## src/rtl/pc_seq_pkg.sv

```systemverilog
// Shared constants and the branch-offset helper for the fetch-address sequencer.
package pc_seq_pkg;

  localparam int unsigned INSTR_W    = 32;
  localparam int unsigned IMM26_MSB  = 25;
  localparam int unsigned IMM19_MSB  = 23;
  localparam int unsigned IMM19_LSB  = 5;
  localparam int unsigned BL_BIT     = 31;
  localparam int unsigned PC_STEP    = 4;

  localparam int unsigned IMM26_W    = IMM26_MSB + 1;
  localparam int unsigned IMM19_W    = IMM19_MSB - IMM19_LSB + 1;
  // Widest address the offset helper can produce.
  localparam int unsigned MAX_ADDR_W = 128;
  // Enough to hold LAG up to 4.
  localparam int unsigned SHADOW_W   = 3;

  // Sign-extend the low imm_w bits of imm, scale by 4, and keep addr_w bits.
  function automatic logic [MAX_ADDR_W-1:0] sext_shift(input logic [IMM26_W-1:0] imm,
                                                       input int unsigned imm_w,
                                                       input int unsigned addr_w);
    logic [MAX_ADDR_W-1:0] v;
    v = {{(MAX_ADDR_W - IMM26_W){1'b0}}, imm};
    // Park the immediate's sign bit at the MSB, then shift back arithmetically.
    v = v << (MAX_ADDR_W - imm_w);
    v = $signed(v) >>> (MAX_ADDR_W - imm_w - 2);
    v = v & ({MAX_ADDR_W{1'b1}} >> (MAX_ADDR_W - addr_w));
    return v;
  endfunction

endpackage

```

## src/rtl/pc_sequencer_history.sv

```systemverilog
// LAG-deep shift register of past fetch addresses; tail_o is the PC fetched LAG
// advancing cycles ago, i.e. the address of the branch now resolving.
module pc_sequencer_history #(
  parameter int unsigned          ADDR_W   = 64,
  parameter int unsigned          LAG      = 1,
  parameter logic [ADDR_W-1:0]    RESET_PC = '0
) (
  input  logic              clk_i,
  input  logic              reset_i,
  input  logic              en_i,
  input  logic [ADDR_W-1:0] pc_i,
  output logic [ADDR_W-1:0] tail_o
);

  logic [ADDR_W-1:0] hist_q [LAG];

  // Shift in the current PC on every advancing cycle.
  always_ff @(posedge clk_i) begin
    if (reset_i) begin
      for (int k = 0; k < LAG; k++) hist_q[k] <= RESET_PC;
    end else if (en_i) begin
      hist_q[0] <= pc_i;
      for (int k = 1; k < LAG; k++) hist_q[k] <= hist_q[k-1];
    end
  end

  assign tail_o = hist_q[LAG-1];

endmodule

```

## src/rtl/pc_sequencer.sv

```systemverilog
// Fetch-address generator: sequential PC, branch redirect with a wrong-path
// shadow, fetch stall. Optional BL link capture enabled by macro PC_SEQ_LINK_EN.
module pc_sequencer
  import pc_seq_pkg::*;
#(
  parameter int unsigned       ADDR_W   = 64,
  parameter int unsigned       LAG      = 1,
  parameter logic [ADDR_W-1:0] RESET_PC = '0
) (
  input  logic               clk,
  input  logic               reset,
  input  logic               stall,
  input  logic               br_taken,
  input  logic               br_uncond,
  input  logic [INSTR_W-1:0] br_instr,
  output logic [ADDR_W-1:0]  pc,
  output logic               redirect,
  output logic               link_valid,
  output logic [ADDR_W-1:0]  link_addr
);

  logic [ADDR_W-1:0]   pc_q, pc_d;
  logic                redirect_q, redirect_d;
  logic [SHADOW_W-1:0] shadow_q, shadow_d;
  logic [ADDR_W-1:0]   br_pc, offset, target;
  logic [IMM26_W-1:0]  imm;
  logic                accept;
  logic                unused_instr;

  pc_sequencer_history #(
    .ADDR_W   (ADDR_W),
    .LAG      (LAG),
    .RESET_PC (RESET_PC)
  ) u_history (
    .clk_i   (clk),
    .reset_i (reset),
    .en_i    (!stall),
    .pc_i    (pc_q),
    .tail_o  (br_pc)
  );

  assign unused_instr = ^br_instr[INSTR_W-1:IMM26_W];

  assign imm    = br_uncond ? br_instr[IMM26_MSB:0]
                            : {{(IMM26_W - IMM19_W){1'b0}}, br_instr[IMM19_MSB:IMM19_LSB]};
  assign offset = ADDR_W'(sext_shift(imm, br_uncond ? IMM26_W : IMM19_W, ADDR_W));
  assign target = br_pc + offset;
  // Branches inside the shadow are wrong-path fetches and are dropped.
  assign accept = br_taken && !stall && (shadow_q == '0);

  // Next PC, redirect flag and shadow countdown; stall holds everything.
  always_comb begin
    pc_d       = pc_q;
    redirect_d = redirect_q;
    shadow_d   = shadow_q;
    if (!stall) begin
      pc_d       = pc_q + ADDR_W'(PC_STEP);
      redirect_d = 1'b0;
      if (shadow_q != '0) shadow_d = shadow_q - 1'b1;
      if (accept) begin
        pc_d       = target;
        redirect_d = 1'b1;
        shadow_d   = SHADOW_W'(LAG);
      end
    end
  end

  // Sequencer state with synchronous reset.
  always_ff @(posedge clk) begin
    if (reset) begin
      pc_q       <= RESET_PC;
      redirect_q <= 1'b0;
      shadow_q   <= '0;
    end else begin
      pc_q       <= pc_d;
      redirect_q <= redirect_d;
      shadow_q   <= shadow_d;
    end
  end

  assign pc       = pc_q;
  assign redirect = redirect_q;

`ifdef PC_SEQ_LINK_EN
  logic              link_valid_q, link_valid_d;
  logic [ADDR_W-1:0] link_addr_q, link_addr_d;

  // Capture the return address of an accepted BL; hold it until the next one.
  always_comb begin
    link_valid_d = accept && br_uncond && br_instr[BL_BIT];
    link_addr_d  = link_valid_d ? br_pc + ADDR_W'(PC_STEP) : link_addr_q;
  end

  // Link registers with synchronous reset.
  always_ff @(posedge clk) begin
    if (reset) begin
      link_valid_q <= 1'b0;
      link_addr_q  <= '0;
    end else begin
      link_valid_q <= link_valid_d;
      link_addr_q  <= link_addr_d;
    end
  end

  assign link_valid = link_valid_q;
  assign link_addr  = link_addr_q;
`else
  assign link_valid = 1'b0;
  assign link_addr  = '0;
`endif

endmodule

```

## config.mk

```make
export PLATFORM = asap7
export DESIGN_NAME = pc_sequencer
export DESIGN_NICKNAME = d
export VERILOG_FILES = /design/src/rtl/pc_seq_pkg.sv /design/src/rtl/pc_sequencer_history.sv /design/src/rtl/pc_sequencer.sv
export SDC_FILE = /design/constraint.sdc
export NUM_CORES = 1
export LEC_CHECK = 0
export BUFFER_PORTS_ARGS = -buffer_cell BUFx2_ASAP7_75t_R
export CAP_MARGIN = 20
export CORE_UTILIZATION = 37
export CORNER = TC
export DETAILED_ROUTE_END_ITERATION = 7
export PLACE_DENSITY = 0.67
export SLEW_MARGIN = 20
export SYNTH_ARGS = -nofsm -noshare
export SYNTH_HDL_FRONTEND = slang
export SYNTH_SLANG_ARGS = --single-unit
export TNS_END_PERCENT = 20
```

## constraint.sdc

```tcl
# times in ps, capacitances in fF
create_clock -name clk -period 820 [get_ports clk]
set_input_delay 82 -clock clk [delete_from_list [all_inputs] [get_ports clk]]
set_output_delay 82 -clock clk [all_outputs]
set_load 0.5 [all_outputs]
```

# [After elaboration in Yosys (flattened, before gate mapping)]
# Memory sizes are Yosys's and may differ from the RTL's.
# Index checks and enable logic that the tools add are counted.
[word_totals] input_bits=37 elab_cells=33 ff_bits=68 memories=1 out_inout_bits=130 ram_bits=64
[op_classes] muxes=13 shift=2 add_sub_neg=5 reduce_logical=8 bitwise=1
[mem_list] name="u_history.hist_q" depth=1 width=64 rd=1 rd_clocked_by_memory_dff=0 wr=1 line_no="pc_sequencer_history.sv:15" source="logic [ADDR_W-1:0] hist_q [LAG];"
[ops] cell="64-bit 2-to-1 mux" count=2
[ops] cell="26-bit by 32-bit << shifter with 128-bit output" count=1
[ops] cell="128-bit by 32-bit >>> shifter with 64-bit output" count=1
[ops] cell="64-bit by 3-bit adder with 64-bit output, second input constant" count=1
[ops] cell="64-bit adder" count=1
[ops] cell="64-bit OR reduction" count=1
[ops] cell="26-bit 2-to-1 mux" count=1
[ops] cell="9-bit by 3-bit subtractor with 10-bit output, second input constant" count=1
[ops] cell="8-bit by 5-bit subtractor with 9-bit output, first input constant" count=1
[ops] cell="1-bit 2-to-1 mux" count=7
[ops] cell="3-bit 2-to-1 mux" count=2
[ops] cell="4-bit 2-to-1 mux" count=1
[ops] cell="3-bit logical NOT" count=1
[ops] cell="3-bit nonzero test" count=1
[ops] cell="3-bit by 1-bit subtractor with 3-bit output, second input constant" count=1
[ops] cell="1-bit logical AND" count=2
[ops] cell="2-bit AND reduction" count=1
[ops] cell="2-bit nonzero test" count=1
[ops] cell="1-bit logical NOT" count=1
[ops] cell="1-bit NOT" count=1

# [Depth between registers and ports, before layout]
# Gate-level depths: netlist of run 1.
[logic_depth] ltp_word=6 mapped_depth=15 mapped_depth_nobuf=11

# [Hierarchy]
# From an unflattened synthesis of run 1, not the netlist that was laid out.
[hier_totals] cells_unflattened=1739 hier_area_um2=198.128
[by_module_without_submodules] module="pc_sequencer" cells_each=1398 area_each_um2=155.292 seq_area_each_um2=19.829 n_inst=1
[by_module_without_submodules] module="pc_sequencer_history" cells_each=341 area_each_um2=42.836 seq_area_each_um2=18.662 n_inst=1

# [Worst setup path after synthesis of run 1]
# OpenSTA, ideal clock, no wires.
[synth_timing] path_kind="register to register" from="register pc_q[6], in the netlist pc[6]" to="register pc_q[63], in the netlist pc[63]" arrival_ps=563.9 setup_ps=6.8 synth_period_minus_slack_ps=570.7 slack_ps=249.3 required_ps=813.2 n_path_buf=2 path_stages_with_launch=14 path_cell_list="DFFHQNx1 > OR5x1 > OR5x1 > OR3x1 > BUFx3 > OR2x2 > OR4x1 > OR4x1 > OR2x2 > BUFx4f > OR4x1 > OR3x1 > AO221x1 > OA211x2"
[synth_via] elab_chain_len=2
[synth_lines] item="start: declaration" line_no="pc_sequencer.sv:22" source="logic [ADDR_W-1:0] pc_q, pc_d;"
[synth_lines] item="start signal: assignment" line_no="pc_sequencer.sv:75" source="pc_q <= pc_d;"
[synth_lines] item="64-bit by 3-bit adder with 64-bit output" line_no="pc_sequencer.sv:57" source="pc_d = pc_q + ADDR_W'(PC_STEP);"
[synth_lines] item="64-bit 2-to-1 mux" line_no="pc_sequencer.sv:60" source="if (accept) begin"
# No other way between the ends.
# A chain may end at the register's enable or synchronous reset.

# [Worst setup path after layout of run 1]
[layout_timing] from="register pc_q[4], in the netlist pc[4]" to="register pc_q[63], in the netlist pc[63]"
# The elaborated chain is that of the path after synthesis.

==> results of run 1 <==
-- worst max-delay path: stages (launching register included) --
cell and delay (ps):
DFFHQNx1 62, OR5x1 63, OR5x1 73, OR3x1 65, OR2x2 40, OR4x1 58
OR4x1 56, OR2x2 42, OR4x1 54, OR3x1 33, AO221x1 28, OA211x2 38
-- stage by stage --
step                hold WS, ps  instance area [µm²]  setup slack [ps]
global route               28.1                  197               176
global placement           60.1                  188               206
CTS                        28.5                  197               197
floorplan                  58.3                  188               249
detailed placement         61.0                  188               195
finish                     33.2                  197               193
-- logic make-up (layout without fill, tap and decap cells) --
kind of cell             after synthesis  after routing  share of synthesized area (%)
AO/OA/AOI/OAI                        490            490                           29.9
XOR/XNOR                             142            142                           12.3
adder cells (fa/ha/maj)               13             13                          0.919
buffers and inverters                322            276                           10.5
flip-flops                           132            132                           20.7
other                                  1             65                         0.0236
AND/OR/NAND/NOR                      515            515                           25.7
-- worst paths after layout --
kind | to | start | depth (start not counted) | slack [ps]
setup reg to reg | pc[63] | pc[4] | 11 | 193
hold / removal | pc[31] | reset | 2 | 33
hold reg to reg | shadow_q[2] | shadow_q[2] | 1 | 62
setup / recovery | pc[63] | pc[4] | 11 | 193
-- layout make-up --
class                      instances  share of cell area, %
inverter                         140                   3.12
sequential                       132                   19.6
clock buffer                      24                   4.01
multi-input combinational       1160                   64.9
timing repair buffer             105                   4.01
clock inverter                     7                  0.578
tie                               65                   1.44
tap                              164                   2.43
-- report_power, final --
| group | internal (µW) | switching, µW |
|---|---|---|
| clock network | 214 | 101 |
| registers | 210 | 24.7 |
| logic | 120 | 112 |
| total | 544 | 238 |
-- registers in the layout, indices dropped and copies added (netlist names) --
name              count
u_history.hist_q     64
redirect              1
shadow_q              3
pc                   64
-- metal layers --
layer  up-vias  track usage, %
M1        5573               -
M2        8042            21.6
M3         991            19.5
M4         133            2.39
M5           4            2.02
M6           0               0
M7           -               0
-- cells in the mapped netlist (8+ instances only) --
master / count
OR2x2: 54
AO32x1: 26
BUFx2: 180
AND4x1: 29
OAI22x1: 8
AO21x1: 134
NAND2x1: 143
AO221x1: 14
OA211x2: 107
MAJx2: 13
NOR2x1: 43
OR3x1: 48
DFFHQNx1: 132
AND2x2: 76
XNOR2x2: 128
AOI21x1: 37
OR4x1: 36
AND3x1: 42
OR5x1: 28
OA21x2: 70
XOR2x2: 14
INVx1: 140
OAI21x1: 45
AO22x1: 17
==> reports/summary.txt, run 1 <==
Via Count: 14700
Setup Buffers After CTS: 0
count of input and output buffers: 95
placed cell count: 1766
number of fill cells: 2353
critical path class: reg -> reg
share of cells above drive strength 1: 37.9%
Remaining DRCs: 0
Leak: 0.170 µW
outcome: complete, no violations
WL final: 4720 µm
CTS buffer count: 17
die area: 595 µm²
crit path max fanout: 10
max capacitance violation total: 0
Rows: 82
Starting Density: 37.5%
Mapped Cells: 1615
most frequent cells in the layout: NAND2x1, INVx1, AO21x1, DFFHQNx1, XNOR2x2
WL M3: 2350 µm
post-route ant nets: 0
Yosys top cell area share: 20.7%
Tot GR Track Use: 9.40%
storage element area: 38.5 µm²
n_diodes: 0
final hold viol count: 0
post-layout util: 39.8%
peak supply drop: 1.47 mV
synth top area cells: DFFHQNx1, XNOR2x2, BUFx2
cell area after synthesis: 186 µm²
Setup TNS Final: 0 ps
unrepaired setup endpoints after global routing: no
post_cts resized: 0
clk root buf: BUFx8
pwr dens: 3970 mW/mm²
top_reg_cell synth: DFFHQNx1
Seq/Total Area, Yosys: 20.7%
wire length on M2: 1720 µm
fin crit share: 76.4%
CTS Hold Buffers Added: 0
routability congestion estimate: 0.611
DR pass1 iterations: 4
global-route wire length before repair: 7050 µm
relative slew slack: 32.5%
Core Area: 495 µm²
Yosys reg bits: 132
Avg Cell Area, Syn: 0.115 µm²
CTS tree: done
worst-skew pair later-pin latency: 89 ps
Ports: 167
Final Setup Violations: 0
total power: 782 µW
footprint of the multi-input gates: 128 µm²
number of global-route vias before repair: 12900
most common cell after layout, fill and taps aside: NAND2x1
largest net degree at the start of global routing: 93
Non-Filler Instances: 1797
CP Capture Type: flip-flop
Area Growth Syn to Fin: 6.03%
routed vias/inst: 8.20
initial detailed-routing violation count: 376
Num Clock Sinks: 132
Max Freq: 1.60 GHz
H-tree depth: 4
crit path DAT: 700 ps
# nets final: 1658
die height: 24.4 µm
Slew Limit Fails: 0
yosys warns: 1
DP Wirelength: 3670 µm
top routing layer in use: M6
Worst Tran Pin Value: 216 ps
M4 WL: 511 µm
Synth cell types: 40
Setup crit start kind: flip-flop
async set-reset flop share out of synthesis: 0%
Worst-path clk slew: 13 ps
clock tree buffer depth: 2
Synth area leader: DFFHQNx1
Setup Skew: 12.9 ps
grt ovf: 0
fin crit period: 627 ps
wire per inst: 2.63 µm
Hold WC Path Type: in -> reg
Horiz. Die Dim: 24.4 µm
Required @ worst endpoint: 894 ps
Note: power is estimated with default switching activity, not from simulation.
==> run 2, diff against run 1 <==
--- a/config.mk
+++ b/config.mk
@@ -10,7 +10,7 @@
 export CORE_UTILIZATION = 37
 export CORNER = TC
 export DETAILED_ROUTE_END_ITERATION = 7
-export PLACE_DENSITY = 0.67
+export PLACE_DENSITY = 0.69
 export SLEW_MARGIN = 20
 export SYNTH_ARGS = -nofsm -noshare
 export SYNTH_HDL_FRONTEND = slang
==> constraint.sdc (replaced) <==
# times in ps, capacitances in fF
create_clock -name clk -period 560 [get_ports clk]
set_input_delay 56 -clock clk [delete_from_list [all_inputs] [get_ports clk]]
set_output_delay 56 -clock clk [all_outputs]
set_load 0.5 [all_outputs]
==> reports/summary.txt, run 2 (synthesized netlist as in run 1, its figures left out) <==
CTS tree: done
routed vias/inst: 8.23
switching share of power: 30.8%
Hold WC Path Type: in -> reg
H-tree depth: 4
clock tree buffer depth: 2
unrepaired setup endpoints after global routing: no
peak supply drop: 2.58 mV
Clock Power Share: 37.6%
global-route wire length before repair: 7120 µm
R2R setup slack: 13 ps
Final Setup Violations: 0
M2 Use GR: 21.5%
Remaining DRCs: 0
Logic pwr share: 31.2%
Worst Tran Pin Value: 215 ps
critical path class: reg -> reg
post-route ant nets: 0
FF-to-FF Start: pc[4]
fin crit period: 547 ps
DR pass1 iterations: 4
Required @ worst endpoint: 632 ps
outcome: complete, no violations
HP Start: reset
crit path max fanout: 9
CP Capture Type: flip-flop
DP Wirelength: 3680 µm
FF-to-FF End: pc[63]
grt M4 use: 2.40%
Placement Cell Area: 189 µm²
initial detailed-routing violation count: 316
# nets final: 1671
Max Freq: 1.83 GHz
Setup Buffers After CTS: 0
Via Count: 14900
WL final: 4770 µm
fin crit share: 97.7%
die height: 24.4 µm
Starting Density: 37.5%
Slew Limit Fails: 0
Setup crit start kind: flip-flop
Reg power frac: 31.2%
post_cts resized: 0
final hold viol count: 0
Horiz. Die Dim: 24.4 µm
Setup Skew: 12.1 ps
post-layout util: 39.8%
number of global-route vias before repair: 13200
most frequent cells in the layout: NAND2x1, INVx1, AO21x1, DFFHQNx1, XNOR2x2
GRT Max-Usage Layer: M2
crit path DAT: 619 ps
Leak: 0.171 µW
Tot GR Track Use: 9.46%
die area: 595 µm²
Ports: 167
CTS buffer count: 17
count of input and output buffers: 95
Rows: 82
most common cell after layout, fill and taps aside: NAND2x1
pwr dens: 5590 mW/mm²
largest net degree at the start of global routing: 160
Core Area: 495 µm²
cell-internal power: 762 µW
M3 Use GR: 19.9%
fin area: 197 µm²
reg2reg path depth: 11
Hold Crit Depth: 2
n_diodes: 0
share of cells above drive strength 1: 38.4%
relative slew slack: 33.0%
grt ovf: 0
CTS Hold Buffers Added: 0
Hold Crit Endpoint: pc[31]
wire per inst: 2.63 µm
routability congestion estimate: 0.636
Num Clock Sinks: 132
worst-skew pair later-pin latency: 84 ps
clk root buf: BUFx8
Worst-path clk slew: 13 ps
Area Growth Syn to Fin: 6.14%
max capacitance violation total: 0
Psw: 339 µW
## run 2: critical path: stages, from the launching register on
cell      delay [ps]
DFFHQNx1          62
OR5x1             60
OR5x1             53
OR3x1             37
OR2x2             31
OR4x1             47
OR4x1             53
OR2x2             41
OR4x1             55
OR3x1             33
AO221x1           27
OA211x2           36
## run 2: worst max-delay path by stage
stage | from | end | slack [ps] | cells after the start
after CTS | pc[4] | pc[63] | 14 | 11
final | pc[4] | pc[63] | 13 | 11
after floorplan | pc[4] | pc[63] | -4 | 13
after global placement | pc[4] | pc[63] | 24 | 11
after global routing | pc[4] | pc[63] | 3 | 11
after detailed placement | pc[4] | pc[63] | 21 | 11
## run 2: power groups by stage
| stage | clock network, µW | registers (µW) | logic [µW] |
|---|---|---|---|
| 2_1_floorplan | 0 | 329 | 320 |
| 3_3_place_gp | 0 | 350 | 339 |
| 3_5_place_dp | 0 | 350 | 342 |
| 4_1_cts | 416 | 343 | 342 |
| 5_1_grt | 426 | 345 | 358 |
| 6_report | 415 | 343 | 344 |
## run 2: cell type report
class | instances | area (µm²)
Multi-Input combinational cell | 1160 | 128
Clock inverter | 3 | 0.277
Clock buffer | 28 | 7.36
Tap cell | 164 | 4.78
Tie cell | 65 | 2.84
Timing Repair Buffer | 118 | 9.49
Sequential cell | 132 | 38.5
Inverter | 140 | 6.14
Fill cell | 2410 | 298
## run 2: stage by stage
stage | power [µW] | hold slack, ps | cells | TNS [ps] | setup WS, ps
5_1_grt | 1130 | 6.26 | 1810 | 0 | 2.74
3_5_place_dp | 692 | 60.8 | 1778 | 0 | 21.1
2_1_floorplan | 649 | 58.3 | 1679 | -3.92 | -3.92
3_3_place_gp | 689 | 59.7 | 1778 | 0 | 24.3
4_1_cts | 1100 | 7.81 | 1809 | 0 | 13.7
6_report | 1100 | 6.52 | 1810 | 0 | 12.6
## run 2: routing by layer
metal	part of all wire [%]	routed length [µm]
M3	50	2390
M7	0	0
M2	36	1730
M4	11	506
M6	0.021	1
M5	2.9	137
==> run 3, diff against run 2 <==
--- a/config.mk
+++ b/config.mk
@@ -11,6 +11,7 @@
 export CORNER = TC
 export DETAILED_ROUTE_END_ITERATION = 7
 export PLACE_DENSITY = 0.69
+export RECOVER_POWER = 50
 export SLEW_MARGIN = 20
 export SYNTH_ARGS = -nofsm -noshare
 export SYNTH_HDL_FRONTEND = slang
==> reports/summary.txt, run 3 (synthesized netlist as in run 1, its figures left out) <==
most frequent cells in the layout: NAND2x1, INVx1, AO21x1, DFFHQNx1, XNOR2x2
fin crit share: 97.8%
Setup Skew: 11.9 ps
n_diodes: 0
H-tree depth: 4
count of input and output buffers: 95
HP Start: reset
Ports: 167
FF-to-FF Start: pc[4]
relative slew slack: 5.04%
crit path DAT: 619 ps
Via Count: 14900
critical path class: reg -> reg
Worst Setup SP: pc[4]
crit path max fanout: 9
placed cell count: 1778
DR pass1 iterations: 4
footprint of the multi-input gates: 128 µm²
Clock Power Share: 37.6%
Non-Filler Instances: 1810
max capacitance violation total: 0
CP peak stage delay: 62 ps
storage element area: 38.5 µm²
Psw: 340 µW
Rows: 82
CP Capture Type: flip-flop
CTS buffer count: 17
Worst-path clk slew: 13 ps
Reg power frac: 31.2%
cell-internal power: 763 µW
wire per inst: 2.64 µm
Hold WC Path Type: in -> reg
final setup margin: 12.3 ps
Slew Limit Fails: 0
Placement Cell Area: 189 µm²
pwr dens: 5600 mW/mm²
unrepaired setup endpoints after global routing: no
Max Freq: 1.83 GHz
Area Growth Syn to Fin: 6.13%
clk root buf: BUFx8
routed vias/inst: 8.25
die height: 24.4 µm
total power: 1100 µW
routability congestion estimate: 0.636
WL final: 4780 µm
Num Clock Sinks: 132
worst-skew pair later-pin latency: 87 ps
die area: 595 µm²
post_cts resized: 0
number of global-route vias before repair: 13200
peak supply drop: 2.58 mV
Required @ worst endpoint: 631 ps
initial detailed-routing violation count: 323
cell breakdown of the critical path: OR5x1, OR5x1, OR3x1, OR2x2, OR4x1, OR4x1, OR2x2, OR4x1, OR3x1, AO221x1, OA211x2
number of fill cells: 2412
final hold viol count: 0
most used cell, CP: OR4x1
CTS tree: done
DP Wirelength: 3680 µm
most common cell after layout, fill and taps aside: NAND2x1
outcome: complete, no violations
fin crit period: 548 ps
pre-CTS setup slack: 21.1 ps
clock tree buffer depth: 2
Logic pwr share: 31.2%
fin area: 197 µm²
Starting Density: 37.5%
Leak: 0.171 µW
Core Area: 495 µm²
global-route wire length before repair: 7120 µm
Remaining DRCs: 0
Tot GR Track Use: 9.46%
largest net degree at the start of global routing: 160
Final Setup Violations: 0
# nets final: 1671
share of cells above drive strength 1: 38.3%
final hold slack: 6.48 ps
grt ovf: 0
Crit-path slowest cell: DFFHQNx1
Worst Tran Pin Value: 304 ps
post-route ant nets: 0
Setup crit start kind: flip-flop
Horiz. Die Dim: 24.4 µm
switching share of power: 30.8%
run 3: cell types whose count changed in the layout (fill, tap and decap cells not counted):
cell   before  now
BUFx2      97   98
INVx2       1    0
INVx1     139  140
BUFx3      16   15
run 3: repair_timing:
item | CTS | global route
hold buffers | 0 | 0
endpoints found under the setup margin | 0 | 1
setup buffers | 0 | 1
run 3: final cells by class:
cell class,count,share of cell area [%]
Inverter,140,3.11
Tap cell,164,2.43
Multi-Input combinational cell,1160,64.8
Timing Repair Buffer,118,4.81
Clock buffer,28,3.74
Sequential cell,132,19.5
Tie cell,65,1.44
Clock inverter,3,0.141
run 3: final timing paths:
check / endpoint / slack [ps] / depth (start not counted)
worst max-delay path: pc[63] / 12 / 11
worst min-delay path: pc[31] / 6 / 2
worst max register to register: pc[63] / 12 / 11
worst min register to register: shadow_q[2] / 60 / 1
run 3: power groups by stage:
stage                     Clock (µW)  Combinational [µW]  Sequential (µW)
after floorplan                    0                 320              329
after global placement             0                 339              350
after detailed placement           0                 342              350
after CTS                        416                 342              343
after global routing             426                 358              345
final                            415                 344              344
run 3: worst max-delay path, delay by kind of cell, from the launching register on:
family | cells | cell delay (ps)
and+or+nand+nor | 9 | 410
AOI/OAI and AO/OA | 2 | 63
DFF | 1 | 62
run 3: layer usage:
layer / wire, µm / track usage (%)
M2: 1750 / 21.5
M3: 2410 / 19.9
M4: 488 / 2.40
M5: 131 / 1.93
M6: 0 / 0
M7: 0 / 0
run 3: stage by stage:
stage                     utilization (%)  setup TNS (ps)
final                                39.8               0
after global routing                 39.8               0
after CTS                            39.8               0
after detailed placement             38.3               0
after global placement               38.3               0
after floorplan                         -           -3.92
